**config.mk**
```make
export PLATFORM = asap7
export DESIGN_NAME = vga_compositor
export DESIGN_NICKNAME = d
export VERILOG_FILES = /design/src/rtl/vga_compositor.sv
export SDC_FILE = /design/constraint.sdc
export NUM_CORES = 1
export LEC_CHECK = 0
export BUFFER_PORTS_ARGS = -buffer_cell BUFx2_ASAP7_75t_R
export CORE_MARGIN = 1
export CORE_UTILIZATION = 58
export CORNER = WC
export CTS_CLUSTER_SIZE = 10
export DETAILED_ROUTE_END_ITERATION = 6
export PLACE_DENSITY = 0.83
export RECOVER_POWER = 100
export SETUP_SLACK_MARGIN = 10.0
export SYNTH_ARGS = -nofsm -noshare
export SYNTH_HDL_FRONTEND = slang
export SYNTH_SLANG_ARGS = --single-unit
```
**constraint.sdc**
```tcl
# times in ps, capacitances in fF
create_clock -name clk -period 1290 [get_ports clk]
set_clock_uncertainty 20 [all_clocks]
set_input_delay 193.5 -clock clk [delete_from_list [all_inputs] [get_ports clk]]
set_output_delay 193.5 -clock clk [all_outputs]
set_load 5 [all_outputs]
```
**src/rtl/vga_compositor.sv**
```systemverilog
// VGA scan-out with N-layer priority compositor and scene-change fade.
// Ports: clk/rst, bg_pixel, layer_pixel/valid/mask, scene_change in;
//        pix_en, h_cnt, v_cnt, hsync, vsync, vgaRed/Green/Blue,
//        frame_start, fade_busy out.
// LAYER_LAT must be at least 1.
module vga_compositor #(
    parameter int CLK_DIV          = 4,
    parameter int H_ACTIVE         = 640,
    parameter int H_FP             = 16,
    parameter int H_SYNC           = 96,
    parameter int H_BP             = 48,
    parameter int V_ACTIVE         = 480,
    parameter int V_FP             = 10,
    parameter int V_SYNC           = 2,
    parameter int V_BP             = 33,
    parameter int N_LAYERS         = 4,
    parameter int LAYER_LAT        = 1,
    parameter int FADE_STEP_FRAMES = 2,
    parameter logic [N_LAYERS-1:0] MASK_RESET = {N_LAYERS{1'b1}}
) (
    input  logic                   clk,
    input  logic                   rst,
    input  logic [11:0]            bg_pixel,
    input  logic [12*N_LAYERS-1:0] layer_pixel,
    input  logic [N_LAYERS-1:0]    layer_valid,
    input  logic [N_LAYERS-1:0]    layer_mask,
    input  logic                   scene_change,
    output logic                   pix_en,
    output logic [9:0]             h_cnt,
    output logic [9:0]             v_cnt,
    output logic                   hsync,
    output logic                   vsync,
    output logic [3:0]             vgaRed,
    output logic [3:0]             vgaGreen,
    output logic [3:0]             vgaBlue,
    output logic                   frame_start,
    output logic                   fade_busy
);

    localparam int H_TOTAL  = H_ACTIVE + H_FP + H_SYNC + H_BP;
    localparam int V_TOTAL  = V_ACTIVE + V_FP + V_SYNC + V_BP;
    localparam int HS_START = H_ACTIVE + H_FP;
    localparam int HS_END   = HS_START + H_SYNC;
    localparam int VS_START = V_ACTIVE + V_FP;
    localparam int VS_END   = VS_START + V_SYNC;
    localparam int DW       = $clog2(CLK_DIV);

    typedef enum logic [1:0] {
        IDLE,
        FADE_OUT,
        SWAP,
        FADE_IN
    } state_t;

    // ---------------- pixel clock divider ----------------
    logic [DW-1:0] div_cnt;

    assign pix_en = (div_cnt == DW'(CLK_DIV - 1));

    always_ff @(posedge clk or posedge rst) begin
        if (rst) begin
            div_cnt <= '0;
        end else if (pix_en) begin
            div_cnt <= '0;
        end else begin
            div_cnt <= div_cnt + 1'b1;
        end
    end

    // ---------------- raster counters ----------------
    logic h_last;
    logic v_last;

    assign h_last = (h_cnt == 10'(H_TOTAL - 1));
    assign v_last = (v_cnt == 10'(V_TOTAL - 1));
    assign frame_start = pix_en & h_last & v_last;

    always_ff @(posedge clk or posedge rst) begin
        if (rst) begin
            h_cnt <= '0;
            v_cnt <= '0;
        end else if (pix_en) begin
            if (h_last) begin
                h_cnt <= '0;
                v_cnt <= v_last ? 10'd0 : v_cnt + 10'd1;
            end else begin
                h_cnt <= h_cnt + 10'd1;
            end
        end
    end

    // ---------------- sync / active generation ----------------
    logic hs_raw;
    logic vs_raw;
    logic act_raw;

    assign hs_raw  = !((h_cnt >= 10'(HS_START)) && (h_cnt < 10'(HS_END)));
    assign vs_raw  = !((v_cnt >= 10'(VS_START)) && (v_cnt < 10'(VS_END)));
    assign act_raw = (h_cnt < 10'(H_ACTIVE)) && (v_cnt < 10'(V_ACTIVE));

    // Delay sync/active by the layer latency so they meet the layer data.
    logic [LAYER_LAT-1:0] hs_dl;
    logic [LAYER_LAT-1:0] vs_dl;
    logic [LAYER_LAT-1:0] act_dl;

    always_ff @(posedge clk or posedge rst) begin
        if (rst) begin
            hs_dl  <= '1;
            vs_dl  <= '1;
            act_dl <= '0;
        end else if (pix_en) begin
            hs_dl[0]  <= hs_raw;
            vs_dl[0]  <= vs_raw;
            act_dl[0] <= act_raw;
            for (int i = 1; i < LAYER_LAT; i++) begin
                hs_dl[i]  <= hs_dl[i-1];
                vs_dl[i]  <= vs_dl[i-1];
                act_dl[i] <= act_dl[i-1];
            end
        end
    end

    // ---------------- fade FSM ----------------
    state_t              state;
    state_t              state_n;
    logic [4:0]          level;
    logic [4:0]          level_n;
    logic [7:0]          frame_ctr;
    logic [7:0]          ctr_n;
    logic [N_LAYERS-1:0] mask_active;
    logic [N_LAYERS-1:0] act_n;
    logic [N_LAYERS-1:0] mask_pending;
    logic [N_LAYERS-1:0] pend_n;
    logic                step;

    always_ff @(posedge clk or posedge rst) begin
        if (rst) begin
            state        <= IDLE;
            level        <= 5'd16;
            frame_ctr    <= '0;
            mask_active  <= MASK_RESET;
            mask_pending <= MASK_RESET;
        end else begin
            state        <= state_n;
            level        <= level_n;
            frame_ctr    <= ctr_n;
            mask_active  <= act_n;
            mask_pending <= pend_n;
        end
    end

    always_comb begin
        state_n = state;
        level_n = level;
        ctr_n   = frame_ctr;
        act_n   = mask_active;
        pend_n  = mask_pending;
        step    = 1'b0;

        if (frame_start) begin
            if (frame_ctr >= 8'(FADE_STEP_FRAMES - 1)) begin
                step = 1'b1;
            end else begin
                ctr_n = frame_ctr + 8'd1;
            end
        end

        if (scene_change) begin
            pend_n = layer_mask;
        end

        unique case (state)
            IDLE: begin
                ctr_n = '0;
                if (scene_change) begin
                    state_n = FADE_OUT;
                end
            end
            FADE_OUT: begin
                // Level 0 can be reached on entry via an abort at level 0.
                if (level == 5'd0) begin
                    state_n = SWAP;
                    ctr_n   = '0;
                end else if (step) begin
                    level_n = level - 5'd1;
                    ctr_n   = '0;
                    if (level == 5'd1) begin
                        state_n = SWAP;
                    end
                end
            end
            SWAP: begin
                if (frame_start) begin
                    act_n   = pend_n;
                    state_n = FADE_IN;
                    ctr_n   = '0;
                end
            end
            FADE_IN: begin
                if (scene_change) begin
                    state_n = FADE_OUT;
                    ctr_n   = '0;
                end else if (step) begin
                    level_n = level + 5'd1;
                    ctr_n   = '0;
                    if (level == 5'd15) begin
                        state_n = IDLE;
                    end
                end
            end
            default: begin
                state_n = IDLE;
            end
        endcase
    end

    assign fade_busy = (state != IDLE);

    // ---------------- compose and scale ----------------
    logic [11:0] comp;

    // Walk from lowest to highest priority so the lowest index wins.
    always_comb begin
        comp = bg_pixel;
        for (int k = N_LAYERS - 1; k >= 0; k--) begin
            if (layer_valid[k] && mask_active[k]) begin
                comp = layer_pixel[12*k +: 12];
            end
        end
    end

    function automatic logic [3:0] scale(input logic [3:0] c,
                                         input logic [4:0] lvl);
        logic [7:0] p;
        p = 8'(c) * 8'(lvl);
        return p[7:4];
    endfunction

    logic [11:0] rgb_q;

    always_ff @(posedge clk or posedge rst) begin
        if (rst) begin
            rgb_q <= '0;
            hsync <= 1'b1;
            vsync <= 1'b1;
        end else if (pix_en) begin
            hsync <= hs_dl[LAYER_LAT-1];
            vsync <= vs_dl[LAYER_LAT-1];
            if (act_dl[LAYER_LAT-1]) begin
                rgb_q <= {scale(comp[11:8], level),
                          scale(comp[7:4], level),
                          scale(comp[3:0], level)};
            end else begin
                rgb_q <= '0;
            end
        end
    end

    assign vgaRed   = rgb_q[11:8];
    assign vgaGreen = rgb_q[7:4];
    assign vgaBlue  = rgb_q[3:0];

endmodule

```
Word-level counts from Yosys, hierarchy flattened

Cells that the tools add are included.

Bits in registers: 62
Input port bits: 71
Logic and storage cells: 99

$add $sub $neg: 6
$mul: 3
Magnitude comparators: 7
Equality and inequality tests: 18
Mux-type cells: 32
Bitwise logic cells: 2
Reduce and logical (&&, ||, !) cells: 17

Operators with widths:

| kind                                                                                  | number |
|---|---|
| 12-bit 2-to-1 mux                                                                     | 5 |
| 8-bit 2-to-1 mux                                                                      | 6 |
| 8-bit case mux with 4 select lines                                                    | 1 |
| 4-bit by 5-bit multiplier with 8-bit output                                           | 3 |
| 10-bit by 1-bit adder with 10-bit output (second input constant)                      | 2 |
| 10-bit == test (second input constant)                                                | 2 |
| 10-bit less-than comparator (second input constant)                                   | 2 |
| 10-bit by 9-bit less-than comparator with 1-bit output (second input constant)        | 2 |
| 10-bit 2-to-1 mux                                                                     | 2 |
| 5-bit 2-to-1 mux                                                                      | 4 |
| 2-bit 2-to-1 mux                                                                      | 9 |
| 2-bit inequality test (second input constant)                                         | 6 |
| 3-bit inequality test (second input constant)                                         | 4 |
| 10-bit greater-or-equal comparator (second input constant)                            | 1 |
| 10-bit by 9-bit greater-or-equal comparator with 1-bit output (second input constant) | 1 |
| 5-bit case mux with 2 select lines                                                    | 1 |
| 8-bit by 1-bit adder with 8-bit output (second input constant)                        | 1 |
| 8-bit by 1-bit greater-or-equal comparator with 1-bit output (second input constant)  | 1 |
| 2-bit case mux with 4 select lines                                                    | 1 |
| 1-bit logical AND                                                                     | 7 |
| 2-bit == test (second input constant)                                                 | 3 |
| 6-bit AND reduction                                                                   | 1 |
| 5-bit by 1-bit adder with 5-bit output (second input constant)                        | 1 |
| 5-bit by 1-bit == test with 1-bit output (second input constant)                      | 1 |
| other kinds (13)                                                                      | 18 |

Logic depth before layout (Yosys ltp)

Gate-level depths: netlist (run 1).

Word-level depth: 7
Mapped depth: 19
Depth with buffers taken out: 18

Worst setup path after synthesis (run 1)

Ideal clock, no wire load.

Path kind: input to register
From: in layer_valid[2]
To: reg rgb_q[10]
Data arrival time: 1,027.5 ps
Required time: 1,235.9 ps
Slack: 208.5 ps
Cell stages on the path: 17
Path through: BUFx2 > AO22x1 > OR3x1 > AO32x1 > AND2x2 > XNOR2x2 > XNOR2x2 > FAx1 > NOR2x1 > AND3x1 > AO31x2 > AO211x2 > AO32x1 > NAND2x1 > MAJx2 > AND4x1 > OR3x1

Longest elaborated chain between the ends: 6

RTL lines:

| item                                        | RTL line | RTL |
|---|---|---|
| start, declared                             | 25       | `input logic [N_LAYERS-1:0] layer_valid,` |
| 1-bit logical AND                           | 226      | `if (layer_valid[k] && mask_active[k]) begin` |
| 12-bit 2-to-1 mux (3 in a row)              | 226      |  |
| 4-bit by 5-bit multiplier with 8-bit output | 235      | `p = 8'(c) * 8'(lvl);` |
| 12-bit 2-to-1 mux                           | 249      | `if (act_dl[LAYER_LAT-1]) begin` |
| end signal, assigned                        | 250      | `rgb_q <= {scale(comp[11:8], level),` |
| end, declared                               | 239      | `logic [11:0] rgb_q;` |

Every way passes these cells.
A chain may end at the register's enable or synchronous reset.

Worst setup path in the final report (run 1)

From: reg mask_active[3]
To: reg rgb_q[10]

Longest elaborated chain between the ends: 7

RTL lines:

| item                                        | RTL line | RTL |
|---|---|---|
| start, declared                             | 130      | `logic [N_LAYERS-1:0] mask_active;` |
| start signal, assigned                      | 147      | `mask_active <= act_n;` |
| 1-bit logical AND                           | 226      |  |
| 12-bit 2-to-1 mux (4 in a row)              | 226      |  |
| 4-bit by 5-bit multiplier with 8-bit output | 235      |  |
| 12-bit 2-to-1 mux                           | 249      |  |

Every way passes these cells.

==> run metrics, run 1 <==
syn_area_per_cell=0.130 um2; die footprint=182 um2; Design Power=90.9 uW; number of global-route vias before repair=5549; TNS Setup=0 ps; worst path arrival time=1191 ps; min setup slack post-route=162 ps; Clock Tree Root=BUFx4; total setup buffers inserted after CTS=0; Via density=7.10; Starting DRT DRC Count=147; total leakage power=1.05 uW; DR WL M4=192 um; area grow syn2layout=17.3%; synth warn=1; clock latency on the worst-skew pair=91 ps; worst reg-to-reg setup slack=162 ps; worst endpoint required time=1354 ps; Post-DRT Antenna Nets=0; Max Fclk=887 MHz; xor/xnor share of the synthesized area=0.101; Synth Register Bits=62; Worst R2R Path Depth=18; async set-reset flop share out of synthesis=1.00; die height=13.5 um; final hold viol count=0; Sequential Area=23.5 um2; Clock Pin Slew Worst Setup and Hold Paths=32 ps; Clock Sinks=62; failing checks=max-slew violations; hold_buf cts=0; Final min period=1128 ps; unrepaired setup endpoints after global routing=false; Max Cap Viol=0; Setup crit end kind=flop; min-delay src=rgb_q[0]; final WL=1550 um; largest net degree at the start of global routing=34; critical-path maximum fanout=13; routed wl M3=766 um; fillers=655; worst relative slew slack=-0.325; DRT Pass-1 Iters=3; Post-Syn Area=76.7 um2; pre-CTS WS=133 ps; Seq/Total Area, Yosys=0.307; initial core utilization=0.591; Crit Path Category=flop to flop; dpl hpwl=1280 um; Synth top area share=0.307; Simple-Gate Fraction of Synth Area=0.226; Tcrit/Tclk final=0.874; Hold WC Path Type=flop to flop; CTS tree=built; Adder-Cell Fraction of Synth Area=0.0544; share of cells above drive strength 1=0.366; die width=13.5 um; io pins=108; GPL Wtd Cong=0.580; Slew @ Worst Pin=424 ps; wire per inst=1.84 um; Critical path origin=mask_active[3]; Synth Flop Type=DFFASRHQNx1; Compound-Gate Fraction of Synth Area=0.236; endpoints failing setup=0; most numerous cell in the Yosys netlist=INVx1; Power per Cell Area=1010 mW/mm2; Worst R2R End=rgb_q[10]; n_diodes=0; H-Tree Depth=3; Via Count=5975; Slew Viols, Final=31; largest family of logic cells by synthesized area=compound AO/OA/AOI/OAI gates; top post-synthesis cells by count=INVx1, DFFASRHQNx1, NOR2x1; Synth area leader=DFFASRHQNx1; grt ovf=0; core area=130 um2; Total Routing Usage GR=0.106; wl on M2=532 um; synth top area cells=DFFASRHQNx1, XNOR2x2, NOR2x1; R2R Path Start=mask_active[3]; maximum VDD drop=0.609 mV; first-pass GRT wire length=2550 um; Critical Path Start Type=flop; Synth Instances=591; worst setup path end=rgb_q[10]; outcome=complete, but fails checks; FP Rows=42; Max Root-Sink Buffers=2; CTS resizes=0; Unique masters post-synth=37; footprint of the multi-input gates=47.3 um2; PortBufs=107; Residual DRC=0; final net count=837; TritonCTS Buffers=9
## per-stage QoR
step / util / cell area [um2] / hold slack (ps) / cells
2_1_floorplan: - / 79.3 / 59.1 / 652
3_3_place_gp: 0.680 / 88.3 / 62.1 / 825
3_5_place_dp: 0.680 / 88.3 / 64.3 / 825
4_1_cts: 0.693 / 90.0 / 63.9 / 841
5_1_grt: 0.693 / 89.9 / 66.3 / 841
6_report: 0.693 / 89.9 / 62.4 / 841
## flip-flops by register name (all words and copies together), names as in the netlist
signal	cells
act_dl	1
div_cnt	2
frame_ctr	8
h_cnt	10
hs_dl	1
hsync	1
level	5
mask_active	4
mask_pending	4
rgb_q	12
state	2
v_cnt	10
vs_dl	1
vsync	1
## per-layer routing
metal | global-route usage | share of wire | vias up
M4 | 0.0439 | 0.12 | 69
M6 | 0 | 0 | 0
M5 | 0.0328 | 0.037 | 0
M3 | 0.211 | 0.49 | 418
M2 | 0.234 | 0.34 | 3240
M7 | 0 | 0 | -
M1 | - | - | 2248
## area by class of cell
type / instances / area share
clock buffer: 14 / 0.0172
sequential: 62 / 0.261
tie: 62 / 0.0302
timing repair buffer: 111 / 0.0900
clock inverter: 2 / 0.00178
tap: 84 / 0.0272
multi-input combinational: 411 / 0.526
inverter: 95 / 0.0462
## power by group
| group | internal [uW] | switching [uW] |
|---|---|---|
| logic | 11.3 | 14.5 |
| registers | 29.6 | 1.63 |
| clock network | 17.1 | 15.6 |
## worst min path at each step
stage | end | slack (ps) | depth (start not counted)
floorplan | rgb_q[1] | 59 | 1
global placement | rgb_q[1] | 62 | 1
detailed placement | rgb_q[1] | 64 | 1
CTS | rgb_q[1] | 64 | 1
global route | rgb_q[1] | 66 | 1
finish | rgb_q[0] | 62 | 1
## cells in the final DEF (no fill, tap or decap), types with 15 or more instances in the layout
master       count
NOR2x1          48
INVx1           95
OR3x1           23
TIEHIx1         62
AND3x1          26
DFFASRHQNx1     62
AND2x2          30
OA211x2         15
OA21x2          21
BUFx2          114
AO21x1          34
XNOR2x2         42
NAND2x1         26
OAI21x1         16
## worst max-delay path, stage by stage, from the launching register on
cell	delay [ps]
DFFASRHQNx1	117
INVx1	77
NAND2x1	88
AOI211x1	72
OAI21x1	68
AND2x2	54
XNOR2x2	56
XNOR2x2	44
FAx1	117
BUFx2	49
NOR2x1	25
AND3x1	44
AO31x2	37
AO211x2	35
AO32x1	46
NAND2x1	28
AO21x1	44
AO32x1	48
OR3x1	45
## cells by family (layout without fill, tap and decap cells)
| kind of cell | after synthesis | in the layout |
|---|---|---|
| AOI/OAI and AO/OA | 147 | 147 |
| adders and majority gates | 24 | 24 |
| xor gates and xnor gates | 48 | 48 |
| buffers and inverters | 117 | 222 |
| and+or+nand+nor | 192 | 192 |
| DFF | 62 | 62 |
| other | 1 | 62 |
(Power assumes the default switching activity.)
==> inputs of run 2 (changes only) <==
clock period = 1215 ps   (was 1290 ps; I/O delays follow)
==> run 2 against run 1 <==
  * Utilization unchanged
  * Hold slack worse by 1.5 ps
  * Via count down 2.7%
  * Clock power about the same
  * Cell area unchanged
  * Total power up 3.7%
  * Sequential cell count unchanged
  * Worst setup slack worse by 66 ps
  * The flow still finishes with violations (max-slew violations)
  * Sequential share of layout area unchanged
==> run metrics, run 2 (synthesized netlist as in run 1, its figures left out) <==
Crit Path Category=flop to flop; maximum VDD drop=0.631 mV; Clock Tree Root=BUFx4; io pins=108; number of global-route vias before repair=5413; min setup slack post-route=96.3 ps; Worst R2R End=rgb_q[10]; CP Cell Sequence=INVx1 > NAND2x1 > AOI211x1 > OAI21x1 > AND2x2 > XNOR2x2 > XNOR2x2 > FAx1 > NOR2x1 > AND3x1 > AO31x2 > AO211x2 > AO32x1 > NAND2x1 > AO21x1 > AO32x1 > OR3x1; top routing layer in use=M5; failing checks=max-slew violations; TritonCTS Buffers=9; area grow syn2layout=17.3%; Post-DRT Antenna Nets=0; Slew @ Worst Pin=388 ps; die footprint=182 um2; Slew Viols, Final=28; n_diodes=0; slowest stage delay, CP=158 ps; hold_buf cts=0; CTS resizes=0; Final min period=1119 ps; wl on M2=537 um; hold path depth=1; first-pass GRT wire length=2470 um; worst relative slew slack=-0.211; largest net degree at the start of global routing=37; DRT Pass-1 Iters=4; CTS tree=built; final hold slack=60.9 ps; commonest non-fill, non-tap cell in the layout=BUFx2; DR WL M4=179 um; total leakage power=1.05 uW; wire per inst=1.80 um; worst reg-to-reg setup slack=96 ps; Final Util=0.693; Starting DRT DRC Count=85; Max Cap Viol=0; TNS Setup=0 ps; Biggest register=rgb_q; critical-path maximum fanout=9; PortBufs=107; pre-CTS WS=57.2 ps; core area=130 um2; outcome=complete, but fails checks; max FFs per register=12; Via Count=5816; initial core utilization=0.591; Hold WC Path Type=flop to flop; Via density=6.91; share of cells above drive strength 1=0.367; Tcrit/Tclk final=0.921; dpl hpwl=1260 um; unrepaired setup endpoints after global routing=false; worst endpoint required time=1277 ps; Max Fclk=894 MHz; total setup buffers inserted after CTS=0; endpoints failing setup=0; Clock Pin Slew Worst Setup and Hold Paths=30 ps; Hold EP=rgb_q[1]; GPL Wtd Cong=0.584; die height=13.5 um; routed wl M3=754 um; Residual DRC=0; min-delay src=rgb_q[1]; Critical Path Start Type=flop; final WL=1520 um; H-Tree Depth=3; Design Power=94.3 uW; Regs by FF count=rgb_q x12, h_cnt x10, v_cnt x10; CP bufs+invs=1; Top delay family on crit path=compound AO/OA/AOI/OAI gates; FP Rows=42; final net count=838; Setup crit end kind=flop; R2R Path Start=mask_active[3]; critical path's slowest cell=FAx1; Power per Cell Area=1050 mW/mm2; commonest cells after routing, fill and taps aside=BUFx2, INVx1, DFFASRHQNx1, TIEHIx1, NOR2x1; Max Root-Sink Buffers=2; grt ovf=0; worst path arrival time=1181 ps; final hold viol count=0; Clock Sinks=62; Total Routing Usage GR=0.103; clock latency on the worst-skew pair=91 ps; die width=13.5 um; Worst R2R Path Depth=17
==> run 2: changes by cell type in the layout (fill, tap and decap cells not counted) <==
cell    change
INVx3       +2
BUFx8       +2
BUFx10      -2
INVx4       -1
==> run 2: per-layer routing <==
metal | track usage | vias to the layer above
M2 | 0.226 | 3160
M3 | 0.207 | 351
M5 | 0.0265 | 0
M4 | 0.0450 | 55
M7 | 0 | -
M1 | - | 2250
M6 | 0 | 0
==> run 2: worst max path at each step <==
stage,from,cells after the start,to,slack (ps)
after floorplan,layer_valid[2],17,rgb_q[10],145
after global placement,layer_valid[3],18,rgb_q[10],85
after detailed placement,layer_valid[3],18,rgb_q[10],57
after CTS,mask_active[3],17,rgb_q[10],97
after global routing,mask_active[3],17,rgb_q[10],54
final,mask_active[3],17,rgb_q[10],96
==> run 2: power by group <==
| part | switching (uW) | leakage (uW) | total [uW] | internal, uW |
|---|---|---|---|---|
| combinational | 15.1 | 0.896 | 28.0 | 12.0 |
| clock | 16.2 | 0.0265 | 32.9 | 16.7 |
| sequential | 1.73 | 0.129 | 33.3 | 31.5 |
| total | 33.1 | 1.05 | 94.3 | 60.2 |
==> run 2: per-stage QoR <==
stage,std cells,instance area [um2]
final,842,89.9
after global routing,842,89.9
after CTS,842,90.0
after detailed placement,826,88.4
after global placement,826,88.4
after floorplan,652,79.3
==> run 2: area by class of cell <==
type	instances	area, um2
tap	84	2.45
multi-input combinational	411	47.3
inverter	95	4.16
sequential	62	23.5
clock inverter	3	0.219
tie	62	2.71
fill	709	39.9
clock buffer	13	1.41
timing repair buffer	112	8.16
==> inputs of run 3 (changes only) <==
CORE_UTILIZATION = 30   (was 58)
PLACE_DENSITY = not set   (was 0.83)
==> run 3 against run 2 <==
  * The run still ends with max-slew violations unresolved
  * Global-route usage shrank 4.0 points
  * Clock-buffer cell count decreased by 4
  * Critical endpoint unchanged
  * Cell area rose by 1.4%
  * Sequential power barely moved
  * Routed wire length increased by 8.5%
  * Register-to-register slack improved by 35 ps
  * Clock power rose by 4%
  * Hold slack improved by 3.0 ps
  * Critical path type unchanged
  * Sequential share of layout area fell by 0.36 points
==> run metrics, run 3 (synthesized netlist as in run 1, its figures left out) <==
min-delay src=rgb_q[0]; largest net degree at the start of global routing=51; worst endpoint required time=1282 ps; final net count=840; CP dominant cell by count=AO32x1; critical path's slowest cell=FAx1; PortBufs=107; critical-path maximum fanout=11; hold_buf cts=0; Logic pwr share=0.294; Via density=6.47; TNS Setup=0 ps; number of global-route vias before repair=5295; dpl hpwl=1340 um; commonest cells after routing, fill and taps aside=BUFx2, INVx1, DFFASRHQNx1, TIEHIx1, NOR2x1; Post-DRT Antenna Nets=0; Max Cap Viol=0; Worst R2R Path Depth=18; Starting DRT DRC Count=109; Internal=56.7 uW; total setup buffers inserted after CTS=0; io pins=108; Via Count=5667; fillers=1296; Hold WC Path Type=flop to flop; R2R Path Start=mask_active[3]; Hold EP=rgb_q[0]; sw frac=0.395; wire per inst=1.88 um; maximum VDD drop=0.456 mV; CTS tree=built; Worst R2R End=rgb_q[10]; Top delay family on crit path=simple AND/OR/NAND/NOR gates; Stages on worst setup path=18; final WL=1650 um; hold path depth=1; Clock Tree Root=BUFx4; Crit Path Category=flop to flop; total leakage power=1.05 uW; Max Root-Sink Buffers=2; final hold viol count=0; area grow syn2layout=19.0%; DRT Pass-1 Iters=5; TritonCTS Buffers=9; Biggest register=rgb_q; max FFs per register=12; worst reg-to-reg setup slack=132 ps; CTS resizes=0; n_diodes=0; outcome=complete, but fails checks; endpoints failing setup=0; Regs by FF count=rgb_q x12, h_cnt x10, v_cnt x10; core area=249 um2; Setup crit end kind=flop; slowest stage delay, CP=153 ps; Seq pwr share=0.349; Slew Viols, Final=51; clock latency on the worst-skew pair=95 ps; Residual DRC=0; Net Switching=37.7 uW; failing checks=max-slew violations; CP Cell Sequence=INVx1 > BUFx2 > AND3x1 > OR3x1 > AO32x1 > AND2x2 > XNOR2x2 > XNOR2x2 > FAx1 > NOR2x1 > AND3x1 > AO31x2 > AO211x2 > AO32x1 > NAND2x1 > AO21x1 > AO32x1 > OR3x1; Tcrit/Tclk final=0.892; H-Tree Depth=3; clock power share=0.357; Critical Path Start Type=flop; Clock Pin Slew Worst Setup and Hold Paths=38 ps; Slew @ Worst Pin=361 ps; grt ovf=0; share of cells above drive strength 1=0.367; die width=18.0 um; Max Fclk=923 MHz; worst relative slew slack=-0.128; Clock Sinks=62; die footprint=323 um2; worst path arrival time=1150 ps; die height=18.0 um; Power per Cell Area=1050 mW/mm2; CP bufs+invs=2; initial core utilization=0.307; Final min period=1083 ps; GPL Wtd Cong=0.555; commonest non-fill, non-tap cell in the layout=BUFx2; Total Routing Usage GR=0.0626; unrepaired setup endpoints after global routing=false; first-pass GRT wire length=2650 um; FP Rows=58; final hold slack=63.9 ps
-- run 3: cell count changes in the layout (fill, tap and decap cells not counted), sizes merged --
cell / previous run / this run
BUF: 125 / 123
CKINVDC: 0 / 1
INV: 98 / 101
-- run 3: area by class of cell --
class	instances	area, um2	area share
multi-input cells	411	47.3	0.519
flip-flops and latches	62	23.5	0.258
repair buffers	114	8.31	0.0911
inverters	95	4.16	0.0456
well taps	116	3.38	0.0371
tie cells	62	2.71	0.0297
clock buffers	9	0.919	0.0101
clock inverters	7	0.919	0.0101
-- run 3: how the worst max path moves through the flow --
stage	from	end	slack [ps]
5_1_grt	mask_active[3]	rgb_q[2]	86
3_3_place_gp	layer_valid[3]	rgb_q[10]	75
2_1_floorplan	layer_valid[2]	rgb_q[10]	145
3_5_place_dp	layer_valid[3]	rgb_q[10]	66
6_report	mask_active[3]	rgb_q[10]	132
4_1_cts	mask_active[3]	rgb_q[10]	129
-- run 3: layer usage --
| layer | track usage | wire length (um) | vias up |
|---|---|---|---|
| M2 | 0.154 | 721 | 3103 |
| M3 | 0.111 | 723 | 260 |
| M7 | 0 | 0 | - |
| M6 | 0 | 0 | 0 |
| M4 | 0.0273 | 154 | 51 |
| M1 | - | - | 2253 |
| M5 | 0.0166 | 47 | 0 |
-- run 3: power groups by stage --
stage	clock network [uW]	registers (uW)	logic (uW)
2_1_floorplan	0	33.2	24.0
3_3_place_gp	0	34.2	28.1
3_5_place_dp	0	34.2	28.2
4_1_cts	34.9	33.3	28.3
5_1_grt	36.5	33.4	29.6
6_report	34.1	33.3	28.1
-- run 3: through the flow --
stage / area (um2) / total power (uW) / cells / setup slack, ps / util
final: 91.2 / 95.5 / 876 / 132 / 0.366
after global routing: 91.2 / 99.4 / 876 / 86.0 / 0.366
after CTS: 91.3 / 96.5 / 876 / 129 / 0.366
after detailed placement: 89.5 / 62.4 / 860 / 66.4 / 0.359
after global placement: 89.5 / 62.3 / 860 / 75.5 / 0.359
after floorplan: 79.3 / 57.3 / 652 / 145 / -
